$ cat src/rtl/product_accumulator.sv
// Frame accumulator: sums FRAME products into a saturating WA-bit total.
// Define PRODUCT_ACC_ASSERT_EN to add the shadow accumulator and assertions.
module product_accumulator #(
    parameter int WL    = 32,
    parameter int WA    = 40,
    parameter int FRAME = 4
) (
    input  logic          clk,
    input  logic          rst,
    input  logic          in_valid,
    input  logic [WL-1:0] in_data,
    output logic          in_ready,
    output logic          out_valid,
    output logic [WA-1:0] out_data,
    output logic          out_ovf,
    input  logic          out_ready,
    output logic          busy
);

    localparam int CW = (FRAME > 1) ? $clog2(FRAME) : 1;
    localparam logic [CW-1:0] LAST_CNT = CW'(FRAME - 1);
    localparam logic [WA-1:0] SAT_MAX = {WA{1'b1}};

    typedef enum logic [1:0] {
        IDLE = 2'd0,
        ACC  = 2'd1,
        HOLD = 2'd2
    } state_e;

    state_e        state_q, state_d;
    logic [WA-1:0] acc_q, acc_d;
    logic [CW-1:0] cnt_q, cnt_d;
    logic          ovf_q, ovf_d;
    logic          out_valid_q, out_valid_d;
    logic [WA-1:0] out_data_q, out_data_d;
    logic          out_ovf_q, out_ovf_d;

    logic          accept;
    logic          last;
    logic [WA:0]   sum;
    logic          add_ovf;
    logic [WA-1:0] sat_sum;

    assign in_ready  = (state_q != HOLD);
    assign out_valid = out_valid_q;
    assign out_data  = out_data_q;
    assign out_ovf   = out_ovf_q;
    assign busy      = (state_q != IDLE);

    assign accept  = in_valid && in_ready;
    assign last    = (cnt_q == LAST_CNT);
    assign sum     = {1'b0, acc_q} + {{(WA + 1 - WL){1'b0}}, in_data};
    assign add_ovf = sum[WA];
    assign sat_sum = add_ovf ? SAT_MAX : sum[WA-1:0];

    always_comb begin
        state_d     = state_q;
        acc_d       = acc_q;
        cnt_d       = cnt_q;
        ovf_d       = ovf_q;
        out_valid_d = out_valid_q;
        out_data_d  = out_data_q;
        out_ovf_d   = out_ovf_q;
        unique case (state_q)
            IDLE, ACC: begin
                if (accept) begin
                    acc_d = sat_sum;
                    ovf_d = ovf_q | add_ovf;
                    if (last) begin
                        out_data_d  = sat_sum;
                        out_ovf_d   = ovf_q | add_ovf;
                        out_valid_d = 1'b1;
                        state_d     = HOLD;
                    end else begin
                        cnt_d   = cnt_q + 1'b1;
                        state_d = ACC;
                    end
                end
            end
            HOLD: begin
                if (out_ready) begin
                    out_valid_d = 1'b0;
                    acc_d       = '0;
                    cnt_d       = '0;
                    ovf_d       = 1'b0;
                    state_d     = IDLE;
                end
            end
            default: state_d = IDLE;
        endcase
    end

    always_ff @(posedge clk or posedge rst) begin
        if (rst) begin
            state_q     <= IDLE;
            acc_q       <= '0;
            cnt_q       <= '0;
            ovf_q       <= 1'b0;
            out_valid_q <= 1'b0;
            out_data_q  <= '0;
            out_ovf_q   <= 1'b0;
        end else begin
            state_q     <= state_d;
            acc_q       <= acc_d;
            cnt_q       <= cnt_d;
            ovf_q       <= ovf_d;
            out_valid_q <= out_valid_d;
            out_data_q  <= out_data_d;
            out_ovf_q   <= out_ovf_d;
        end
    end

`ifdef PRODUCT_ACC_ASSERT_EN
    // Exact, non-saturating reference sum for the current frame.
    localparam int WS = WA + 8;
    localparam logic [WS-1:0] SH_MAX = {8'd0, SAT_MAX};

    logic [WS-1:0] shadow_q;

    always_ff @(posedge clk or posedge rst) begin
        if (rst) begin
            shadow_q <= '0;
        end else if (state_q == HOLD && out_ready) begin
            shadow_q <= '0;
        end else if (accept) begin
            shadow_q <= shadow_q + {{(WS - WL){1'b0}}, in_data};
        end
    end

    a_acc_sat: assert property (@(posedge clk) disable iff (rst)
        acc_q == ((shadow_q > SH_MAX) ? SAT_MAX : shadow_q[WA-1:0]));

    a_ovf: assert property (@(posedge clk) disable iff (rst)
        ovf_q == (shadow_q > SH_MAX));

    a_hold: assert property (@(posedge clk) disable iff (rst)
        (out_valid && !out_ready) |=>
        (out_valid && $stable(out_data) && $stable(out_ovf)));

    a_cnt: assert property (@(posedge clk) disable iff (rst)
        int'(cnt_q) < FRAME);

    a_ready: assert property (@(posedge clk) disable iff (rst)
        in_ready == !out_valid);
`endif

endmodule

$ cat config.mk
export PLATFORM = asap7
export DESIGN_NAME = product_accumulator
export DESIGN_NICKNAME = d
export VERILOG_FILES = /design/src/rtl/product_accumulator.sv
export SDC_FILE = /design/constraint.sdc
export NUM_CORES = 1
export LEC_CHECK = 0
export BUFFER_PORTS_ARGS = -buffer_cell BUFx2_ASAP7_75t_R
export CELL_PAD_IN_SITES_DETAIL_PLACEMENT = 2
export CELL_PAD_IN_SITES_GLOBAL_PLACEMENT = 2
export CORE_MARGIN = 1.2
export CORE_UTILIZATION = 41
export CORNER = TC
export CTS_BUF_LIST = BUFx4_ASAP7_75t_R BUFx8_ASAP7_75t_R
export CTS_CLUSTER_DIAMETER = 25
export CTS_CLUSTER_SIZE = 24
export DETAILED_ROUTE_END_ITERATION = 10
export MAX_ROUTING_LAYER = M5
export PLACE_DENSITY = 0.88
export SLEW_MARGIN = 15
export SYNTH_ARGS = -nofsm -noshare
export SYNTH_HDL_FRONTEND = slang
export SYNTH_SLANG_ARGS = --single-unit
$ cat constraint.sdc
# times in ps, capacitances in fF
create_clock -name clk -period 565 [get_ports clk]
set_input_delay 28.25 -clock clk [delete_from_list [all_inputs] [get_ports clk]]
set_output_delay 28.25 -clock clk [all_outputs]
set_load 10 [all_outputs]
==> results.py, run 1 <==
metrics = {
    "global_route": {
        "grt_usage_pct": 11.95,
        "grt_pass1_wl_um": 3833,
        "grt_pass1_vias": 7334,
        "globalRouteOverflowTotal": 0,
        "grt_max_degree": 58,
    },
    "floorplanning": {
        "dieArea_um2": 323.7,
        "die_y_um": 17.99,
        "fp.dieW_um": 17.99,
        "num_rows": 57,
        "ioPinCount": 80,
        "core_um2": 238.5,
        "initial_core_util_pct": 41.80,
    },
    "cts": {
        "h-tree-depth": 3,
        "insertion_delay_ps": 70,
        "numCtsBuffers": 9,
        "clk_pin_slew_ps": 34,
        "root_buffer": "BUFx4",
        "clock_sinks": 87,
        "cts_tree": "built",
        "cts_max_path_buffers": 2,
    },
    "finish": {
        "drive_gt1_share_pct": 39.16,
        "syn_to_final_growth_pct": 13.29,
        "diodes": 0,
        "nets": 941,
        "stdcell_area_um2": 113.0,
    },
    "synthesis": {
        "ys_warn_count": 1,
        "ys_ff_latch": 87,
        "synth-async-reset-ratio_pct": 100.0,
        "syn_area_per_cell_um2": 0.1335,
        "syn_area_um2": 99.70,
        "ys_types": 46,
        "synth-seq-area-share_pct": 33.08,
        "synth_ff_type": "DFFASRHQNx1",
        "syn_inst": 747,
    },
    "sta": {
        "tightest_slew_ps": 201.5,
        "rsz0062_at_grt": "no",
        "setup-violations-final": 0,
        "fmax_ghz": 2.186,
        "period_minus_slack_ps": 457.4,
        "max_slew_margin_pct": 37.03,
        "hold_viol": 0,
        "slew_viol_final": 0,
        "worst_slack_ps": 107.6,
        "tns_ps": 0,
        "fin_skew_ps": 6.936,
        "finalCritPeriodShare_pct": 80.96,
    },
    "route": {
        "drt_wl_total_um": 2446,
        "drt-vias-per-instance": 7.152,
        "wl_per_cell_um": 2.391,
        "vias": 7317,
        "drc": 0,
        "dr.pass1.iters": 4,
        "drt_iter0_drc": 200,
        "ant_nets": 0,
    },
    "critical_path": {
        "timing.rr.start": "acc_q[0]",
        "crit_type": "reg2reg",
        "crit_path_max_fanout": 45,
        "start_kind": "register",
        "worstPathArrival_ps": 505,
        "critical_path.endpoint_type": "register",
        "worstSetupStartpoint": "acc_q[0]",
        "required_ps": 613,
    },
    "run": {
        "drv_cap": 0,
    },
    "pwr": {
        "peakVddDrop_uv": 4350,
        "leakage_nw": 77.07,
        "powerDensity_nw_per_um2": 14060,
        "totalPowerFinal_w": 0.001588,
    },
    "placed_design": {
        "gp_congestion": 0.6275,
        "dp_slack_ps": 104.7,
        "dp_hpwl_um": 1883,
        "dpl_cell_area_um2": 110.2,
        "numPortBuffers": 79,
    },
    "run_status": {
        "status": "finished, final reports clean",
    },
    "hold_path": {
        "hold_class": "in2async",
    },
}
-- cell type report --
cell class,instances,area (um2)
Fill cell,1563,125.6
Clock buffer,11,1.268
Tap cell,114,3.324
Inverter,95,4.199
Tie cell,87,3.805
Clock inverter,5,1.021
Timing Repair Buffer,91,6.721
Multi-Input combinational cell,533,59.63
Sequential cell,87,32.98
-- repair_timing --
item                                   in CTS  in global routing
endpoints found under the hold margin      16                  0
gates resized for setup                     0                  0
setup buffers                               0                  0
hold buffers                                6                  0
-- routing by layer --
metal | part of all wire (%) | up-vias | GRT usage (%) | wire length [um]
M7 | 0 | - | - | 0
M6 | 0 | 0 | - | 0
M5 | 2.6 | 0 | 1.935 | 64
M4 | 4.9 | 63 | 2.000 | 119
M3 | 52 | 249 | 20.02 | 1275
M2 | 40 | 4206 | 20.41 | 986
M1 | - | 2799 | - | -
-- power by group --
part	switching (W)	internal (W)
sequential	0.0000818	0.000307
combinational	0.000601	0.000475
clock	0.0000760	0.0000476
-- synthesized netlist by cell type (2+ instances only) --
| cell type | number | area share (%) |
|---|---|---|
| AND2x2 | 65 | 5.7 |
| AND3x1 | 37 | 3.2 |
| AND4x1 | 8 | 0.82 |
| AO211x2 | 2 | 0.47 |
| AO21x1 | 47 | 4.1 |
| AO221x1 | 9 | 1.3 |
| AO22x1 | 15 | 2.0 |
| AO32x1 | 9 | 1.1 |
| AOI211x1 | 2 | 0.35 |
| AOI21x1 | 37 | 4.3 |
| AOI221x1 | 3 | 0.61 |
| AOI22x1 | 12 | 1.8 |
| BUFx12f | 2 | 0.53 |
| BUFx2 | 23 | 1.7 |
| BUFx3 | 3 | 0.26 |
| BUFx6f | 2 | 0.29 |
| DFFASRHQNx1 | 87 | 33 |
| INVx1 | 94 | 4.1 |
| MAJx2 | 11 | 1.4 |
| NAND2x1 | 34 | 3.0 |
| NOR2x1 | 13 | 1.1 |
| OA211x2 | 20 | 2.3 |
| OA21x2 | 45 | 4.6 |
| OA22x2 | 4 | 0.58 |
| OA31x2 | 4 | 0.88 |
| OAI21x1 | 7 | 0.82 |
| OAI22x1 | 6 | 0.88 |
| OR2x2 | 25 | 2.2 |
| OR3x1 | 34 | 3.0 |
| OR4x1 | 8 | 0.82 |
| XNOR2x2 | 56 | 9.0 |
| XOR2x2 | 9 | 1.4 |
-- placed cells by master, fill, tap and decap left out, drive strengths merged, types with 2 or more instances in the layout --
master       n
BUF        102
INV         98
DFFASRHQN   87
TIEHI       87
AND2        66
XNOR2       57
AO21        47
OA21        45
AND3        38
AOI21       37
NAND2       34
OR3         34
OR2         26
OA211       20
AO22        15
NOR2        13
AOI22       12
MAJ         11
AO221        9
AO32         9
XOR2         9
AND4         8
OR4          8
OAI21        7
OAI22        6
OA22         4
OA31         4
AOI221       3
AOI211       2
AO211        2
CKINVDC      2
-- kinds of logic (layout without fill, tap and decap cells) --
kind of cell,after synthesis,in the layout,synth area share (%)
buffers and inverters,126,202,7.063
adder cells (fa/ha/maj),12,12,1.653
other,1,87,0.04387
flip-flops,87,87,33.08
AND/OR/NAND/NOR,230,230,20.85
XOR/XNOR,66,66,10.63
AO/OA/AOI/OAI,225,225,26.67
-- critical path, cell delays in order (launching register included) --
cell and delay, ps:
DFFASRHQNx1 79, INVx1 22, NAND2x1 14, FAx1 33
MAJx2 35, OA21x2 28, AOI21x1 16, OA21x2 30
OA211x2 46, OR2x6 48, AND2x2 55, AOI22x1 22
-- final timing paths --
check / cells after the start / endpoint / slack, ps
min: 3 / out_data[7] / 1
max: 11 / out_data[25] / 108
max in group asynchronous: 4 / out_data[25] / 435
min reg2reg: 1 / out_data[27] / 56
max reg2reg: 11 / out_data[25] / 108
min in group clk: 3 / acc_q[34] / 3
-- state kept, by name, indices dropped and copies added, names as in the netlist --
register	count
acc_q	40
cnt_q	2
out_data	40
out_ovf	1
out_valid	1
ovf_q	1
state_q	2
-- stage by stage --
step	std cells	hold slack (ps)	util, %
global route	1023	0.1640	47.36
finish	1023	1.264	47.36
detailed placement	1001	45.42	46.21
floorplan	833	24.62	-
CTS	1023	0.9211	47.36
global placement	1001	44.97	46.21
Power figures use the tool's default switching activity.
==> run 2, diff against run 1 <==
clock period = 460 ps   (was 565 ps; I/O delays follow)
==> run 2 against run 1 <==
Against the previous run:
- first-iteration DRC count shrank 16%
- clock skew shrank 0.78 ps
- core utilization grew 0.22 points
- via count grew 3.1%
==> results.py, run 2 (same netlist as run 1, synthesis figures left out) <==
metrics = {
    "critical_path": {
        "required_ps": 510,
        "crit_type": "reg2reg",
        "ff2ff_path_depth": 12,
        "start_kind": "register",
        "path_cells": "INVx1 > NAND2x1 > FAx1 > MAJx2 > OA21x2 > AOI21x1 > OA21x2 > OA211x2 > OR2x6 > BUFx6f > AO21x1 > NAND2x1",
        "critical_path.endpoint_type": "register",
        "worstPathArrival_ps": 490,
        "rrSetupSlack_ps": 20,
        "max_stage_delay_ps": 66,
        "timing.rr.start": "acc_q[0]",
        "crit_path_max_fanout": 29,
        "cp_slowest_cell": "DFFASRHQNx1",
        "reg2reg_to": "acc_q[15]",
        "worstSetupStartpoint": "acc_q[0]",
    },
    "cts": {
        "postCtsSetupBuffers": 0,
        "numCtsBuffers": 9,
        "clock_sinks": 87,
        "clk_pin_slew_ps": 32,
        "h-tree-depth": 3,
        "cts_tree": "built",
        "cts_max_path_buffers": 2,
        "root_buffer": "BUFx4",
        "insertion_delay_ps": 70,
    },
    "finish": {
        "nFillCells": 1613,
        "diodes": 0,
        "drive_gt1_share_pct": 39.63,
        "final_cell_mix": "93 x INVx1, 89 x BUFx2, 87 x DFFASRHQNx1, 87 x TIEHIx1, 65 x AND2x2",
        "syn_to_final_growth_pct": 13.82,
        "final_common_cell": "INVx1",
        "layoutNonFillerInstCount": 1030,
        "nets": 948,
        "final_core_util_pct": 47.58,
    },
    "hold_path": {
        "min_from": "in_valid",
        "hold_class": "in2reg",
        "worstHoldPathCells": 4,
        "hold_end": "cnt_q[0]",
    },
    "global_route": {
        "grt_max_degree": 53,
        "grt_pass1_vias": 7384,
        "globalRouteOverflowTotal": 0,
        "grt_usage_pct": 12.21,
        "grt_pass1_wl_um": 3900,
    },
    "pwr": {
        "peakVddDrop_uv": 4155,
        "leakage_nw": 78.00,
        "powerDensity_nw_per_um2": 17190,
    },
    "sta": {
        "tightest_slew_ps": 144.6,
        "slew_viol_final": 0,
        "finalCritPeriodShare_pct": 95.75,
        "hold_viol": 0,
        "setup-violations-final": 0,
        "rsz0062_at_grt": "no",
        "period_minus_slack_ps": 440.5,
        "max_slew_margin_pct": 54.82,
        "fin_skew_ps": 6.154,
        "tns_ps": 0,
        "fmax_ghz": 2.270,
        "hold_ws_ps": 4.496,
    },
    "route": {
        "ant_nets": 0,
        "dr.pass1.iters": 4,
        "drt_wl_total_um": 2484,
        "wl_per_cell_um": 2.412,
        "drc": 0,
        "drt_iter0_drc": 168,
        "vias": 7545,
        "drt-vias-per-instance": 7.325,
    },
    "placed_design": {
        "numPortBuffers": 79,
        "gp_congestion": 0.6233,
        "dp_cells": 1004,
        "dp_hpwl_um": 1916,
    },
    "floorplanning": {
        "fp.dieW_um": 17.99,
        "initial_core_util_pct": 41.80,
        "ioPinCount": 80,
        "core_um2": 238.5,
        "die_y_um": 17.99,
        "num_rows": 57,
        "dieArea_um2": 323.7,
    },
    "run": {
        "drv_cap": 0,
    },
    "run_status": {
        "status": "finished, final reports clean",
    },
}
-- run 2: power by group --
part	switching, W	internal (W)	total, W	leakage (nW)
registers	0.0000998	0.000377	0.000477	15.6
logic	0.000742	0.000586	0.00133	60.3
clock network	0.0000946	0.0000514	0.000146	2.09
total	0.000937	0.00101	0.00195	78.0
-- run 2: cell type report --
class	count	area [um2]	share of cell area (%)
inverters	95	4.199	3.700
flip-flops and latches	87	32.98	29.06
clock inverters	6	1.050	0.9251
well taps	114	3.324	2.929
clock buffers	10	1.094	0.9636
repair buffers	98	7.392	6.514
tie cells	87	3.805	3.353
multi-input cells	533	59.63	52.55
-- run 2: timing repair --
action                                  4_1_cts  5_1_grt
endpoints found under the setup margin        0       15
hold endpoints to repair                     40        2
hold buffers                                  9        1
resized for setup                             0        2
-- run 2: worst max path at each step --
stage | to | slack, ps | depth (start not counted)
after floorplan | out_data[2] | 31 | 14
after CTS | acc_q[15] | 13 | 12
final | acc_q[15] | 20 | 12
after global placement | acc_q[20] | 25 | 12
after detailed placement | acc_q[12] | 22 | 12
after global routing | acc_q[15] | 2 | 12
-- run 2: stage by stage --
stage          setup WS [ps]  instance area [um2]  total power (W)
6_report               19.53                113.5         0.001951
5_1_grt                1.614                113.5         0.002028
4_1_cts                12.75                113.3         0.001959
3_5_place_dp           21.63                110.5         0.001811
3_3_place_gp           24.62                110.5         0.001793
2_1_floorplan          31.36                103.5         0.001624
-- run 2: routing by layer --
| layer | routed length [um] | global-route usage [%] | share of wire [%] |
|---|---|---|---|
| M3 | 1301 | 20.43 | 52 |
| M5 | 61 | 2.084 | 2.5 |
| M6 | 0 | - | 0 |
| M7 | 0 | - | 0 |
| M2 | 978 | 20.92 | 39 |
| M4 | 142 | 1.892 | 5.7 |
-- run 2: worst max-delay path: cells and delay by family (launching register included) --
family / cells / cell delay [ps]
and+or+nand+nor: 3 / 75
DFF: 1 / 66
AOI/OAI and AO/OA: 5 / 147
buffers and inverters: 2 / 52
adders and majority gates: 2 / 67
==> run 3, diff against run 2 <==
--- a/config.mk
+++ b/config.mk
@@ -18,3 +18,3 @@
 export MAX_ROUTING_LAYER = M5
-export PLACE_DENSITY = 0.88
+export PLACE_DENSITY = 0.92
 export SLEW_MARGIN = 15
==> constraint.sdc (replaced) <==
# times in ps, capacitances in fF
create_clock -name clk -period 460 [get_ports clk]
set_input_delay 0 -clock clk [delete_from_list [all_inputs] [get_ports clk]]
set_output_delay 0 -clock clk [all_outputs]
set_load 10 [all_outputs]
==> run 3 against run 2 <==
Against the previous run:
- worst hold slack worse by 2.1 ps
- combinational power about the same
- largest cell class unchanged
- maximum frequency up 0.57%
- largest power group unchanged
- setup slack better by 2.5 ps
- final cell count up 1.2%
- sequential cell count unchanged
==> results.py, run 3 (same netlist as run 1, synthesis figures left out) <==
metrics = {
    "finish": {
        "syn_to_final_growth_pct": 14.17,
        "final_common_cell": "BUFx2",
        "drive_gt1_share_pct": 40.41,
        "diodes": 0,
        "nFillCells": 1600,
        "final_cell_mix": "103 x BUFx2, 93 x INVx1, 87 x DFFASRHQNx1, 87 x TIEHIx1, 65 x AND2x2",
        "nets": 960,
        "layoutNonFillerInstCount": 1042,
    },
    "global_route": {
        "grt_pass1_vias": 7519,
        "grt_pass1_wl_um": 3923,
        "grt_max_degree": 69,
        "globalRouteOverflowTotal": 0,
        "grt_usage_pct": 12.26,
    },
    "placed_design": {
        "gp_congestion": 0.6450,
        "dp_hpwl_um": 1877,
        "numPortBuffers": 79,
        "dp_cells": 1003,
        "dp_slack_ps": 18.94,
    },
    "critical_path": {
        "worstPathArrival_ps": 487,
        "required_ps": 509,
        "crit_path_max_fanout": 45,
        "start_kind": "register",
        "critical_path.endpoint_type": "register",
        "crit_type": "reg2reg",
    },
    "route": {
        "wl_per_cell_um": 2.416,
        "drt_iter0_drc": 166,
        "drc": 0,
        "ant_nets": 0,
        "drt-vias-per-instance": 7.381,
        "vias": 7691,
        "dr_wl_m3_um": 1312,
        "dr.pass1.iters": 4,
        "dr.max_layer_used": "M5",
        "drt_wl_total_um": 2517,
        "wl_m4_um": 157,
        "drt-m2-wl_um": 980,
    },
    "sta": {
        "finalCritPeriodShare_pct": 95.21,
        "rsz0062_at_grt": "no",
        "worst_slack_ps": 22.01,
        "setup-violations-final": 0,
        "fmax_ghz": 2.283,
        "tns_ps": 0,
        "max_slew_margin_pct": 26.61,
        "hold_viol": 0,
        "slew_viol_final": 0,
        "tightest_slew_ps": 234.9,
        "fin_skew_ps": 5.725,
        "period_minus_slack_ps": 438.0,
    },
    "cts": {
        "h-tree-depth": 3,
        "cts_tree": "built",
        "numCtsBuffers": 9,
        "cts_max_path_buffers": 2,
        "insertion_delay_ps": 68,
        "clock_sinks": 87,
        "clk_pin_slew_ps": 31,
        "root_buffer": "BUFx4",
    },
    "floorplanning": {
        "die_y_um": 17.99,
        "core_um2": 238.5,
        "fp.dieW_um": 17.99,
        "num_rows": 57,
        "initial_core_util_pct": 41.80,
        "ioPinCount": 80,
        "dieArea_um2": 323.7,
    },
    "pwr": {
        "leakage_nw": 78.06,
        "totalPowerFinal_w": 0.001946,
        "powerDensity_nw_per_um2": 17100,
        "peakVddDrop_uv": 3896,
    },
    "run_status": {
        "status": "finished, final reports clean",
    },
    "run": {
        "drv_cap": 0,
    },
    "hold_path": {
        "hold_class": "in2async",
    },
}
-- run 3: cell types whose count changed in the layout (fill, tap and decap cells not counted), sizes merged --
cell     previous run  this run
CKINVDC             2         1
BUF               108       120
INV                99       100
-- run 3: cell type report --
cell class / count / area (um2) / area share, %
Multi-Input combinational cell: 533 / 59.63 / 52.39
Sequential cell: 87 / 32.98 / 28.97
Timing Repair Buffer: 110 / 8.121 / 7.135
Inverter: 95 / 4.199 / 3.689
Tie cell: 87 / 3.805 / 3.343
Tap cell: 114 / 3.324 / 2.920
Clock buffer: 10 / 1.021 / 0.8966
Clock inverter: 6 / 0.7436 / 0.6533
-- run 3: report_power, final --
part / internal (W) / switching (W) / total, W
combinational: 0.000589 / 0.000746 / 0.00134
clock: 0.0000462 / 0.0000879 / 0.000134
sequential: 0.000378 / 0.0000995 / 0.000477
total: 0.00101 / 0.000934 / 0.00195
-- run 3: stage by stage --
step,instance area (um2),util [%],hold slack (ps)
after CTS,113.9,47.76,0.007272
after floorplan,103.5,-,-3.631
after global routing,113.8,47.72,2.608
after detailed placement,110.4,46.29,17.77
after global placement,110.4,46.29,16.77
final,113.8,47.72,2.401
-- run 3: final timing paths --
| check | to | cells after the start | start | slack (ps) |
|---|---|---|---|---|
| worst max-delay path | out_data[28] | 11 | acc_q[0] | 22 |
| worst min-delay path | out_data[8] | 4 | rst | 2 |
| worst max register to register | out_data[28] | 11 | acc_q[0] | 22 |
| worst min register to register | out_data[31] | 1 | out_data[31] | 56 |
| max in group asynchronous | out_data[18] | 5 | rst | 341 |
| min in group clk | cnt_q[0] | 5 | in_valid | 3 |
-- run 3: what timing repair did --
| item | 4_1_cts | 5_1_grt |
|---|---|---|
| gates resized for setup | 0 | 0 |
| hold buffers | 24 | 0 |
| hold endpoints to repair | 96 | 0 |
| setup endpoints to repair | 0 | 10 |
| setup buffers | 0 | 0 |
-- run 3: routing by layer --
layer	vias to the layer above	track usage, %
M4	70	1.711
M7	-	-
M3	342	20.78
M5	0	2.184
M6	0	-
M1	2837	-
M2	4442	20.76
-- run 3: worst max-delay path: stages, from the launching register on --
cell and delay, ps:
DFFASRHQNx1 65, INVx1 18, NAND2x1 14, FAx1 33, MAJx2 34, OA21x2 27
AOI21x1 17, OA21x2 30, OA211x2 46, OR2x6 50, AND2x2 57, AOI22x1 23
